### src/rtl/qar_mem_arbiter.sv
// qar_mem_arbiter: lets the qar_core fetch port and data port share one
// single-port synchronous SRAM. Data requests win a tie, except that fetch
// wins once data has been granted MAX_DATA_STREAK times in a row while a
// fetch was waiting. Every access takes IDLE -> ACCESS -> RESP. Illegal
// addresses never strobe the SRAM, but they still complete with err set.
module qar_mem_arbiter #(
    parameter int DEPTH           = 64,
    parameter int ADDR_WIDTH      = 6,
    parameter int MAX_DATA_STREAK = 4,
    parameter int STREAK_WIDTH    = 3
) (
    input  logic                  clk,
    input  logic                  rst_n,
    input  logic                  imem_valid,
    input  logic [31:0]           imem_addr,
    output logic                  imem_ready,
    output logic [31:0]           imem_rdata,
    output logic                  imem_err,
    input  logic                  mem_valid,
    input  logic                  mem_we,
    input  logic [31:0]           mem_addr,
    input  logic [31:0]           mem_wdata,
    output logic                  mem_ready,
    output logic [31:0]           mem_rdata,
    output logic                  mem_err,
    output logic                  sram_en,
    output logic                  sram_we,
    output logic [ADDR_WIDTH-1:0] sram_addr,
    output logic [31:0]           sram_wdata,
    input  logic [31:0]           sram_rdata,
    output logic                  busy
);

    typedef enum logic [1:0] {
        IDLE   = 2'd0,
        ACCESS = 2'd1,
        RESP   = 2'd2
    } state_t;

    // Index 0 is the fetch port and index 1 is the data port, so the
    // grant_data bit can select the winning port directly.
    localparam int PORT_COUNT = 2;

    localparam logic [ADDR_WIDTH:0]     DEPTH_LIMIT  = (ADDR_WIDTH + 1)'(DEPTH);
    localparam logic [STREAK_WIDTH-1:0] STREAK_LIMIT = STREAK_WIDTH'(MAX_DATA_STREAK);
    localparam logic [STREAK_WIDTH-1:0] STREAK_SAT   = {STREAK_WIDTH{1'b1}};

    state_t state_reg;
    state_t state_next;

    logic [STREAK_WIDTH-1:0] streak_reg;
    logic [STREAK_WIDTH-1:0] streak_next;

    logic                  sram_en_reg;
    logic                  sram_we_reg;
    logic [ADDR_WIDTH-1:0] sram_addr_reg;
    logic [31:0]           sram_wdata_reg;
    logic                  illegal_reg;
    logic                  owner_data_reg;

    logic [PORT_COUNT-1:0][31:0]           port_addr;
    logic [PORT_COUNT-1:0][ADDR_WIDTH-1:0] port_index;
    logic [PORT_COUNT-1:0]                 port_illegal;

    logic grant_any;
    logic grant_data;
    logic grant_now;
    logic read_ok;

    assign port_addr = {mem_addr, imem_addr};

    // Decode each port's byte address into a word index and an illegal flag.
    // The flag covers misalignment, any set bit above the index, and an
    // index past the end of the array when DEPTH is not a power of two.
    generate
        for (genvar gi = 0; gi < PORT_COUNT; gi++) begin : g_decode
            assign port_index[gi]   = port_addr[gi][ADDR_WIDTH+1:2];
            assign port_illegal[gi] = (port_addr[gi][1:0] != 2'b00)
                                   || (port_addr[gi][31:ADDR_WIDTH+2] != '0)
                                   || ({1'b0, port_index[gi]} >= DEPTH_LIMIT);
        end
    endgenerate

    // Pick a winner. Data wins a tie until the streak limit is reached.
    always_comb begin
        grant_any  = imem_valid || mem_valid;
        grant_data = 1'b0;
        if (mem_valid && imem_valid) begin
            grant_data = (streak_reg < STREAK_LIMIT);
        end else begin
            grant_data = mem_valid;
        end
    end

    // Requests are sampled only in IDLE. What the ports do afterwards is
    // ignored until the access has finished.
    assign grant_now = (state_reg == IDLE) && grant_any;

    // Count the data grants taken while a fetch was waiting. The count
    // clears whenever fetch wins or data wins with no fetch pending.
    always_comb begin
        streak_next = streak_reg;
        if (grant_now) begin
            if (grant_data && imem_valid) begin
                streak_next = (streak_reg == STREAK_SAT) ? streak_reg
                                                         : streak_reg + 1'b1;
            end else begin
                streak_next = '0;
            end
        end
    end

    // State register. An asynchronous reset drops any access in flight.
    always_ff @(posedge clk or negedge rst_n) begin
        if (!rst_n) begin
            state_reg <= IDLE;
        end else begin
            state_reg <= state_next;
        end
    end

    // Next-state logic. ACCESS and RESP each last exactly one cycle.
    always_comb begin
        state_next = state_reg;
        case (state_reg)
            IDLE:    if (grant_any) state_next = ACCESS;
            ACCESS:  state_next = RESP;
            RESP:    state_next = IDLE;
            default: state_next = IDLE;
        endcase
    end

    // Latch the winner's request at the grant edge. The SRAM strobe is
    // raised only for a legal address and is dropped when ACCESS ends.
    always_ff @(posedge clk or negedge rst_n) begin
        if (!rst_n) begin
            streak_reg     <= '0;
            sram_en_reg    <= 1'b0;
            sram_we_reg    <= 1'b0;
            sram_addr_reg  <= '0;
            sram_wdata_reg <= '0;
            illegal_reg    <= 1'b0;
            owner_data_reg <= 1'b0;
        end else begin
            streak_reg <= streak_next;
            if (grant_now) begin
                owner_data_reg <= grant_data;
                sram_we_reg    <= grant_data && mem_we;
                sram_addr_reg  <= port_index[grant_data];
                sram_wdata_reg <= grant_data ? mem_wdata : 32'h0;
                illegal_reg    <= port_illegal[grant_data];
                sram_en_reg    <= !port_illegal[grant_data];
            end else if (state_reg == ACCESS) begin
                sram_en_reg <= 1'b0;
            end
        end
    end

    assign sram_en    = sram_en_reg;
    assign sram_we    = sram_we_reg;
    assign sram_addr  = sram_addr_reg;
    assign sram_wdata = sram_wdata_reg;

    // SRAM read data is passed back only for a legal read. Writes and
    // illegal accesses return zero.
    assign read_ok = !sram_we_reg && !illegal_reg;

    // Drive the response outputs. Only the owner sees ready, rdata and err,
    // and only during RESP, so the two ready outputs can never overlap.
    always_comb begin
        imem_ready = 1'b0;
        imem_rdata = '0;
        imem_err   = 1'b0;
        mem_ready  = 1'b0;
        mem_rdata  = '0;
        mem_err    = 1'b0;
        busy       = 1'b0;
        case (state_reg)
            ACCESS: busy = 1'b1;
            RESP: begin
                busy = 1'b1;
                if (owner_data_reg) begin
                    mem_ready = 1'b1;
                    mem_err   = illegal_reg;
                    mem_rdata = read_ok ? sram_rdata : 32'h0;
                end else begin
                    imem_ready = 1'b1;
                    imem_err   = illegal_reg;
                    imem_rdata = read_ok ? sram_rdata : 32'h0;
                end
            end
            default: ;
        endcase
    end

endmodule

### config.mk
export PLATFORM = asap7
export DESIGN_NAME = qar_mem_arbiter
export DESIGN_NICKNAME = d
export VERILOG_FILES = /design/src/rtl/qar_mem_arbiter.sv
export SDC_FILE = /design/constraint.sdc
export NUM_CORES = 1
export LEC_CHECK = 0
export BUFFER_PORTS_ARGS = -buffer_cell BUFx3_ASAP7_75t_R
export CAP_MARGIN = 10
export CORE_ASPECT_RATIO = 0.7
export CORE_MARGIN = 1
export CORE_UTILIZATION = 38
export CORNER = TC
export CTS_BUF_LIST = BUFx4_ASAP7_75t_R BUFx8_ASAP7_75t_R
export CTS_CLUSTER_SIZE = 14
export DETAILED_ROUTE_END_ITERATION = 12
export PLACE_DENSITY = 0.86
export SLEW_MARGIN = 10
export SYNTH_ARGS = -nofsm -noshare
export SYNTH_HDL_FRONTEND = slang
export SYNTH_SLANG_ARGS = --single-unit
### constraint.sdc
# times in ps, capacitances in fF
create_clock -name clk -period 210 [get_ports clk]
set_clock_uncertainty 5 [all_clocks]
set_input_delay 0 -clock clk [delete_from_list [all_inputs] [get_ports clk]]
set_output_delay 0 -clock clk [all_outputs]
set_load 3 [all_outputs]
### asap7_excerpts/config.mk
# Excerpt of asap7/config.mk
# A value set with ?= is a default, which the design's own settings replace.
export DONT_USE_CELLS          = *x1p*_ASAP7* *xp*_ASAP7*
export DONT_USE_CELLS          += SDF* ICG*
export IO_PLACER_H             ?= M4
export IO_PLACER_V             ?= M5
export MIN_ROUTING_LAYER       ?= M2
export MIN_CLK_ROUTING_LAYER   ?= M4
export MAX_ROUTING_LAYER       ?= M7
### asap7_excerpts/tech.lef
# Excerpt of asap7/lef/asap7_tech_1x_201209.lef
LAYER M1
  TYPE ROUTING ;
  DIRECTION VERTICAL ;
  PITCH 0.036 ;
  WIDTH 0.018 ;
END M1
LAYER M2
  TYPE ROUTING ;
  DIRECTION HORIZONTAL ;
  WIDTH 0.018 ;
  PITCH 0.045 0.036 ;
END M2
LAYER M3
  TYPE ROUTING ;
  DIRECTION VERTICAL ;
  PITCH 0.036 ;
  WIDTH 0.018 ;
END M3
LAYER M4
  TYPE ROUTING ;
  DIRECTION HORIZONTAL ;
  PITCH 0.048 ;
  WIDTH 0.024 ;
END M4
LAYER M5
  TYPE ROUTING ;
  DIRECTION VERTICAL ;
  PITCH 0.048 ;
  WIDTH 0.024 ;
END M5
LAYER M6
  TYPE ROUTING ;
  DIRECTION HORIZONTAL ;
  PITCH 0.064 ;
  WIDTH 0.032 ;
END M6
LAYER M7
  TYPE ROUTING ;
  DIRECTION VERTICAL ;
  PITCH 0.064 ;
  WIDTH 0.032 ;
  TYPE ROUTING ;
  DIRECTION VERTICAL ;
END M7
# Excerpt of asap7/lef/asap7sc7p5t_28_R_1x_220121a.lef
SITE asap7sc7p5t
  CLASS CORE ;
  SIZE 0.054 BY 0.270 ;
END asap7sc7p5t
### asap7_excerpts/setRC.tcl
# Excerpt of asap7/setRC.tcl
# Resistance in kohm and capacitance in fF, per um of wire. Final timing uses extracted values instead.
set_layer_rc -layer M2 -resistance 4.62311E-02 -capacitance 1.84542E-01
set_layer_rc -layer M3 -resistance 3.63251E-02 -capacitance 1.53955E-01
set_layer_rc -layer M4 -resistance 2.03083E-02 -capacitance 1.89434E-01
set_layer_rc -layer M5 -resistance 1.93005E-02 -capacitance 1.71593E-01
set_layer_rc -layer M6 -resistance 1.18619E-02 -capacitance 1.76146E-01
set_layer_rc -layer M7 -resistance 1.25311E-02 -capacitance 1.47030E-01
set_wire_rc -signal -resistance 3.23151E-02 -capacitance 1.73323E-01
set_wire_rc -clock -resistance 5.13971E-02 -capacitance 1.44549E-01
### asap7_excerpts/cells.lib
/* An excerpt, not the whole library; the values are those that the flow read. It holds, for a
   selection of cell families, the type with the most total area after synthesis. It also covers
   part of the worst setup path after synthesis. Some of that path's arcs have their delay table,
   with only the index points near the path's slews and loads. Of an arc's conditions, only those
   that set its delay on the path are kept. Units and nominal conditions, the same in each file, are
   given once. Other cells, attributes and tables are omitted. */
/* asap7/lib/NLDM/asap7sc7p5t_AO_RVT_TT_nldm_211120.lib.gz */
library (asap7sc7p5t_AO_RVT_TT_nldm_211120) {
  delay_model : table_lookup;
  capacitive_load_unit (1,ff);
  leakage_power_unit : "1pW";
  time_unit : "1ps";
  voltage_unit : "1V";
  nom_temperature : 25;
  nom_voltage : 0.7;
  operating_conditions (PVT_0P7V_25C) {
    process : 1;
    temperature : 25;
    voltage : 0.7;
  }
  lu_table_template (delay_template_7x7_x1) {
    variable_1 : input_net_transition;
    variable_2 : total_output_net_capacitance;
  }
  cell (AO21x1_ASAP7_75t_R) {
    area : 0.08748;
    pin (Y) {
      direction : output;
      function : "(A1 * A2) + (B)";
      max_capacitance : 46.08;
      timing () {
        related_pin : "B";
        timing_sense : positive_unate;
        timing_type : combinational;
        when : "(!A1 * A2)";
        cell_rise (delay_template_7x7_x1) {
          index_1 ("10, 20, 40");
          index_2 ("0.72, 1.44, 2.88");
          values ( \
            "15.5146, 18.6053, 24.4576", \
            "18.483, 21.5831, 27.4473", \
            "22.6296, 25.7789, 31.7062" \
          );
        }
      }
    }
    pin (A1) {
      direction : input;
      capacitance : 0.556025;
      rise_capacitance : 0.556025;
      fall_capacitance : 0.547479;
    }
    pin (A2) {
      direction : input;
      capacitance : 0.57002;
      rise_capacitance : 0.57002;
      fall_capacitance : 0.56961;
    }
    pin (B) {
      direction : input;
      capacitance : 0.570737;
      rise_capacitance : 0.56451;
      fall_capacitance : 0.570737;
    }
  }
  cell (AO32x1_ASAP7_75t_R) {
    area : 0.11664;
    leakage_power () {
      value : 118.948;
    }
    pin (Y) {
      direction : output;
      function : "(A1 * A2 * A3) + (B1 * B2)";
      max_capacitance : 46.08;
    }
    pin (A1) {
      direction : input;
      capacitance : 0.502399;
      rise_capacitance : 0.498511;
      fall_capacitance : 0.502399;
    }
    pin (A2) {
      direction : input;
      capacitance : 0.416872;
      rise_capacitance : 0.416872;
      fall_capacitance : 0.413182;
    }
    pin (A3) {
      direction : input;
      capacitance : 0.465327;
      rise_capacitance : 0.465327;
      fall_capacitance : 0.461051;
    }
    pin (B1) {
      direction : input;
      capacitance : 0.443051;
      rise_capacitance : 0.443051;
      fall_capacitance : 0.443037;
    }
    pin (B2) {
      direction : input;
      capacitance : 0.401133;
      rise_capacitance : 0.401133;
      fall_capacitance : 0.395474;
    }
  }
}
/* asap7/lib/NLDM/asap7sc7p5t_INVBUF_RVT_TT_nldm_220122.lib.gz */
library (asap7sc7p5t_INVBUF_RVT_TT_nldm_211120) {
  cell (INVx1_ASAP7_75t_R) {
    area : 0.04374;
    leakage_power () {
      value : 51.1588;
    }
    pin (Y) {
      direction : output;
      function : "!A";
      max_capacitance : 46.08;
    }
    pin (A) {
      direction : input;
      capacitance : 0.619928;
      rise_capacitance : 0.619928;
      fall_capacitance : 0.619647;
    }
  }
}
/* asap7/lib/NLDM/asap7sc7p5t_SEQ_RVT_TT_nldm_220123.lib */
library (asap7sc7p5t_SEQ_RVT_TT_nldm_220123) {
  lu_table_template (delay_template_7x7) {
    variable_1 : input_net_transition;
    variable_2 : total_output_net_capacitance;
  }
  cell (DFFASRHQNx1_ASAP7_75t_R) {
    area : 0.37908;
    leakage_power () {
      value : 288.555;
    }
    pin (QN) {
      direction : output;
      function : "IQN";
      max_capacitance : 46.08;
      timing () {
        related_pin : "CLK";
        timing_sense : non_unate;
        timing_type : rising_edge;
        cell_rise (delay_template_7x7) {
          index_1 ("5, 10, 20");
          index_2 ("2.88, 5.76");
          values ( \
            "65.0016, 79.1087", \
            "66.7304, 80.8384", \
            "70.0939, 84.197" \
          );
        }
      }
    }
    pin (CLK) {
      direction : input;
      capacitance : 0.462899;
      rise_capacitance : 0.462899;
      fall_capacitance : 0.461096;
    }
    pin (D) {
      direction : input;
      capacitance : 0.561679;
      rise_capacitance : 0.561679;
      fall_capacitance : 0.558755;
    }
    pin (RESETN) {
      direction : input;
      capacitance : 0.73979;
      rise_capacitance : 0.73979;
      fall_capacitance : 0.737324;
    }
    pin (SETN) {
      direction : input;
      capacitance : 1.07945;
      rise_capacitance : 1.07724;
      fall_capacitance : 1.07945;
    }
    ff (IQN,IQNN) {
      clear : "!SETN";
      clocked_on : "CLK";
      next_state : "!D";
      preset : "!RESETN";
    }
  }
}
/* asap7/lib/NLDM/asap7sc7p5t_SIMPLE_RVT_TT_nldm_211120.lib.gz */
library (asap7sc7p5t_SIMPLE_RVT_TT_nldm_211120) {
  lu_table_template (delay_template_7x7_x1) {
    variable_1 : input_net_transition;
    variable_2 : total_output_net_capacitance;
  }
  cell (AND2x2_ASAP7_75t_R) {
    area : 0.08748;
    pin (Y) {
      direction : output;
      function : "(A * B)";
      max_capacitance : 92.16;
      timing () {
        related_pin : "B";
        timing_sense : positive_unate;
        timing_type : combinational;
        cell_rise (delay_template_7x7_x1) {
          index_1 ("40, 80, 160");
          index_2 ("1.44, 2.88, 5.76, 11.52");
          values ( \
            "29.1856, 32.8519, 39.2134, 50.9233", \
            "35.9253, 39.6315, 46.0417, 57.8838", \
            "44.7857, 48.6958, 55.1477, 66.9493" \
          );
        }
      }
    }
    pin (A) {
      direction : input;
      capacitance : 0.483326;
      rise_capacitance : 0.483326;
      fall_capacitance : 0.470103;
    }
    pin (B) {
      direction : input;
      capacitance : 0.526322;
      rise_capacitance : 0.526025;
      fall_capacitance : 0.526322;
    }
  }
  cell (AND3x1_ASAP7_75t_R) {
    area : 0.08748;
    leakage_power () {
      value : 100.76;
    }
    pin (Y) {
      direction : output;
      function : "(A * B * C)";
      max_capacitance : 46.08;
    }
    pin (A) {
      direction : input;
      capacitance : 0.589755;
      rise_capacitance : 0.589102;
      fall_capacitance : 0.589755;
    }
    pin (B) {
      direction : input;
      capacitance : 0.553015;
      rise_capacitance : 0.553015;
      fall_capacitance : 0.541101;
    }
    pin (C) {
      direction : input;
      capacitance : 0.55229;
      rise_capacitance : 0.55229;
      fall_capacitance : 0.539277;
    }
  }
  cell (NOR2x1_ASAP7_75t_R) {
    area : 0.08748;
    pin (Y) {
      direction : output;
      function : "(!A * !B)";
      max_capacitance : 46.08;
      timing () {
        related_pin : "B";
        timing_sense : negative_unate;
        timing_type : combinational;
        cell_rise (delay_template_7x7_x1) {
          index_1 ("20, 40, 80, 160");
          index_2 ("1.44, 2.88, 5.76");
          values ( \
            "15.8252, 21.623, 32.8967", \
            "20.4139, 27.8606, 39.4473", \
            "26.358, 36.3008, 51.8688", \
            "33.8815, 47.4124, 68.0857" \
          );
        }
      }
    }
    pin (A) {
      direction : input;
      capacitance : 1.00136;
      rise_capacitance : 0.963743;
      fall_capacitance : 1.00136;
    }
    pin (B) {
      direction : input;
      capacitance : 1.01718;
      rise_capacitance : 1.01718;
      fall_capacitance : 1.01471;
    }
  }
}
== Cells and area after synthesis, for the excerpt's cell types ==
Cells by type
  DFFASRHQNx1: number 47, area of all instances 17.817 um^2
  AND3x1: number 68, area of all instances 5.949 um^2
  AO32x1: number 35, area of all instances 4.082 um^2
  INVx1: number 53, area of all instances 2.318 um^2
  AND2x2: number 5, area of all instances 0.437 um^2
  AO21x1: number 3, area of all instances 0.262 um^2
  NOR2x1: number 1, area of all instances 0.087 um^2
  other types (15): number 70, area of all instances 6.634 um^2
  all cells: number 282, area of all instances 37.587 um^2

== Worst setup path after synthesis, arc by arc ==
OpenSTA, ideal clock, no wires.
Start of the path
  kind: register -> register
  clock arrival at the launching flip-flop: 0.0 ps
Arc by arc
  DFFASRHQNx1: arc CLK to QN, edge in and out rise to rise, slew at the input 0.0 ps, output load 3.63 fF, arc delay 67.0 ps, arrival at the output 67.0 ps
  AND2x2: arc B to Y, edge in and out rise to rise, slew at the input 45.6 ps, output load 4.52 fF, arc delay 37.4 ps, arrival at the output 104.4 ps
  OAI21x1: arc B to Y, edge in and out rise to fall, slew at the input 25.6 ps, output load 8.63 fF, arc delay 37.7 ps, arrival at the output 142.0 ps
  NOR2x1: arc B to Y, edge in and out fall to rise, slew at the input 58.7 ps, output load 2.10 fF, arc delay 27.2 ps, arrival at the output 169.2 ps
  AND3x1: arc B to Y, edge in and out rise to rise, slew at the input 34.0 ps, output load 0.56 fF, arc delay 28.3 ps, arrival at the output 197.5 ps
  AO21x1: arc B to Y, edge in and out rise to rise, slew at the input 12.0 ps, output load 0.56 fF, arc delay 15.4 ps, arrival at the output 212.9 ps
End of the path
  data arrival time: 212.9 ps
  data required time: 186.0 ps
  setup slack: -26.9 ps

==> reports/results.txt <==
outcome - finished, violations left
violated checks - negative hold slack, negative setup slack
Core Area - 95.8 sq um
vias per cell - 6.36
max frequency - 3.72 GHz
critical path arrival - 264 ps
CP Capture Type - output pin
CTS clock-pin slew for the worst setup and hold paths - 29 ps
WS Path Type - flop to output pin
Pwr per Cell Area - 24400 mW/mm^2
reg2reg setup slack - -28 ps
Crit Reg-Reg Endpoint - sram_addr[0]
row cnt - 30
Synth top area share - 47.4%
r2r worst-path depth - 7
Rel. slew slack - 33.6%
drt wl/cell - 2.04 um
first-pass GRT wire length - 2500 um
Hold Vio Cnt, Final - 2
# IOs - 242
die area - 143 sq um
Worst Path Required - 205 ps
layout cell share with drive strength beyond 1 - 60.9%
Commonest cells post-synth - 68 x AND3x1, 53 x INVx1, 47 x DFFASRHQNx1
DRT Pass-1 Iters - 4
Post-synth ARST share - 100%
minimum clock period - 269 ps
Initial Utilization - 39.2%
grt ovf - 0
RSZ-0062 raised after global routing - yes
Synth-to-Final Area Change - 105%
Seq cells post-synth - 47
synth warn - 1
Die X-Extent - 13.9 um
H-tree depth - 2
Final nets - 856
Final Cycle Share - 128%
max FFs per register - 32
worst r2r src - state_reg[1]
setup TNS - -4459 ps
clk sinks - 47
maximum root-to-sink buffer count - 2
DRT antenna net count - 0
DP Wirelength - 1010 um
largest net degree at the start of global routing - 65
root buf cell - BUFx4
Hold Crit Class - primary input to asynchronous set/reset pin
via count - 4985
Slew @ Worst Pin - 213 ps
GRT Total Usage - 13.5%
Leak - 73.6 nW
top routing layer in use - M5
Max FO, Critical Path - 8
final instance area - 76.9 sq um
mapped cell area - 37.6 sq um
crit start category - flop
port bufs - 241
top cells by area, synth - DFFASRHQNx1 47%, AND3x1 16%, AO32x1 11%, INVx1 6.2%, BUFx2 4.3%
prevailing post-synth register cell - DFFASRHQNx1
sequential-to-total area share from yosys stat - 47.4%
CP endpoint - imem_rdata[23]
antenna cells - 0
Max Cap Viol - 0
worst setup margin - -58.9 ps
Routed M2 length - 464 um
most frequent cell after synthesis - AND3x1
total power - 1.87 mW
WHS - -1.97 ps
setup violators final - 113
Post-route DRC - 0
die height - 10.3 um
Final Max Tran Viols - 0
CTS Buf Count - 5
vias in the first global route - 4884
Post-Syn Instances - 282
Critical Path Source - state_reg[1]
CTS tree - done
worst skew pair latency - 59 ps
drt initial violations - 153
Distinct cells, synth - 22
WL M4 - 255 um
worst setup slack after placement - -16.6 ps
Max VDD drop - 8.15 mV
M3 Wirelength - 757 um
placed cell area - 62.4 sq um
Syn Area/Cell - 0.133 sq um
cell accounting for the most synthesized area - DFFASRHQNx1
GP Congestion - 0.613
total wire length - 1600 um
[worst min-delay path by stage]
stage / cells after the start / start / slack (ps) / endpoint
finish: 3 / rst_n / -2 / sram_wdata[19]
detailed placement: 2 / mem_wdata[12] / 21 / sram_wdata[12]
floorplan: 0 / rst_n / -26 / illegal_reg
CTS: 4 / mem_wdata[15] / -12 / sram_wdata[15]
global placement: 2 / mem_wdata[25] / 20 / sram_wdata[25]
global route: 5 / mem_wdata[26] / 0.7 / sram_wdata[26]
[cell usage in the layout, fill, tap and decap left out, types with 2 or more instances in the layout]
cell type / instances
BUFx6f: 22
BUFx4: 5
AND2x2: 2
INVx6: 2
BUFx12f: 3
OR4x1: 14
AND2x4: 3
INVx3: 2
AO21x1: 3
AND3x4: 3
AOI21x1: 8
BUFx2: 138
DFFASRHQNx1: 47
OA211x2: 6
OR5x1: 2
AO32x1: 35
OR2x2: 2
OAI21x1: 2
BUFx3: 247
AND3x1: 66
INVx1: 52
TIEHIx1: 47
NAND2x1: 7
[area by class of cell]
cell class	count	area, sq um
multi-input combinational	157	16.2
sequential	47	17.8
tie	47	2.06
tap	60	1.75
clock inverter	3	0.292
clock buffer	5	0.510
inverter	54	2.46
timing repair buffer	411	35.9
fill	429	18.9
[critical path, cell delays in order (launching register included)]
cell,delay [ps]
DFFASRHQNx1,65
BUFx3,26
INVx3,9
AND3x4,32
BUFx6f,24
AND3x1,25
BUFx3,22
[per-stage QoR]
step | hold WS [ps] | util [%] | instances
finish | -1.97 | 80.3 | 784
global route | 0.656 | 80.3 | 784
CTS | -11.7 | 78.8 | 772
detailed placement | 20.6 | 65.1 | 619
global placement | 20.3 | 65.1 | 619
floorplan | -26.2 | - | 328
[repair_timing]
| item | 4_1_cts | 5_1_grt |
|---|---|---|
| endpoints found under the hold margin | 91 | 3 |
| pin swaps | 49 | 16 |
| setup endpoints to repair | 113 | 114 |
| setup buffers | 5 | 6 |
| cloned | 11 | 0 |
| hold buffers | 129 | 8 |
| resized for setup | 43 | 12 |
[routing by layer]
metal  global-route usage [%]  vias up
M7                          0        -
M6                          0        0
M5                       5.32        0
M4                       7.17      136
M3                       27.2      486
M2                       26.6     2526
M1                          -     1837
[where the power goes]
group          switching, mW  internal (mW)
clock network         0.0957         0.0520
logic                  0.615          0.609
registers             0.0583          0.445
total                  0.769           1.11
[cells by family after synthesis]
family	synth area share, %
and+or+nand+nor	24.0
buffers and inverters	11.0
AOI/OAI and AO/OA	17.1
DFF	47.4
xor gates and xnor gates	0.427
other	0.116
Note: power is estimated with default switching activity, not from simulation.
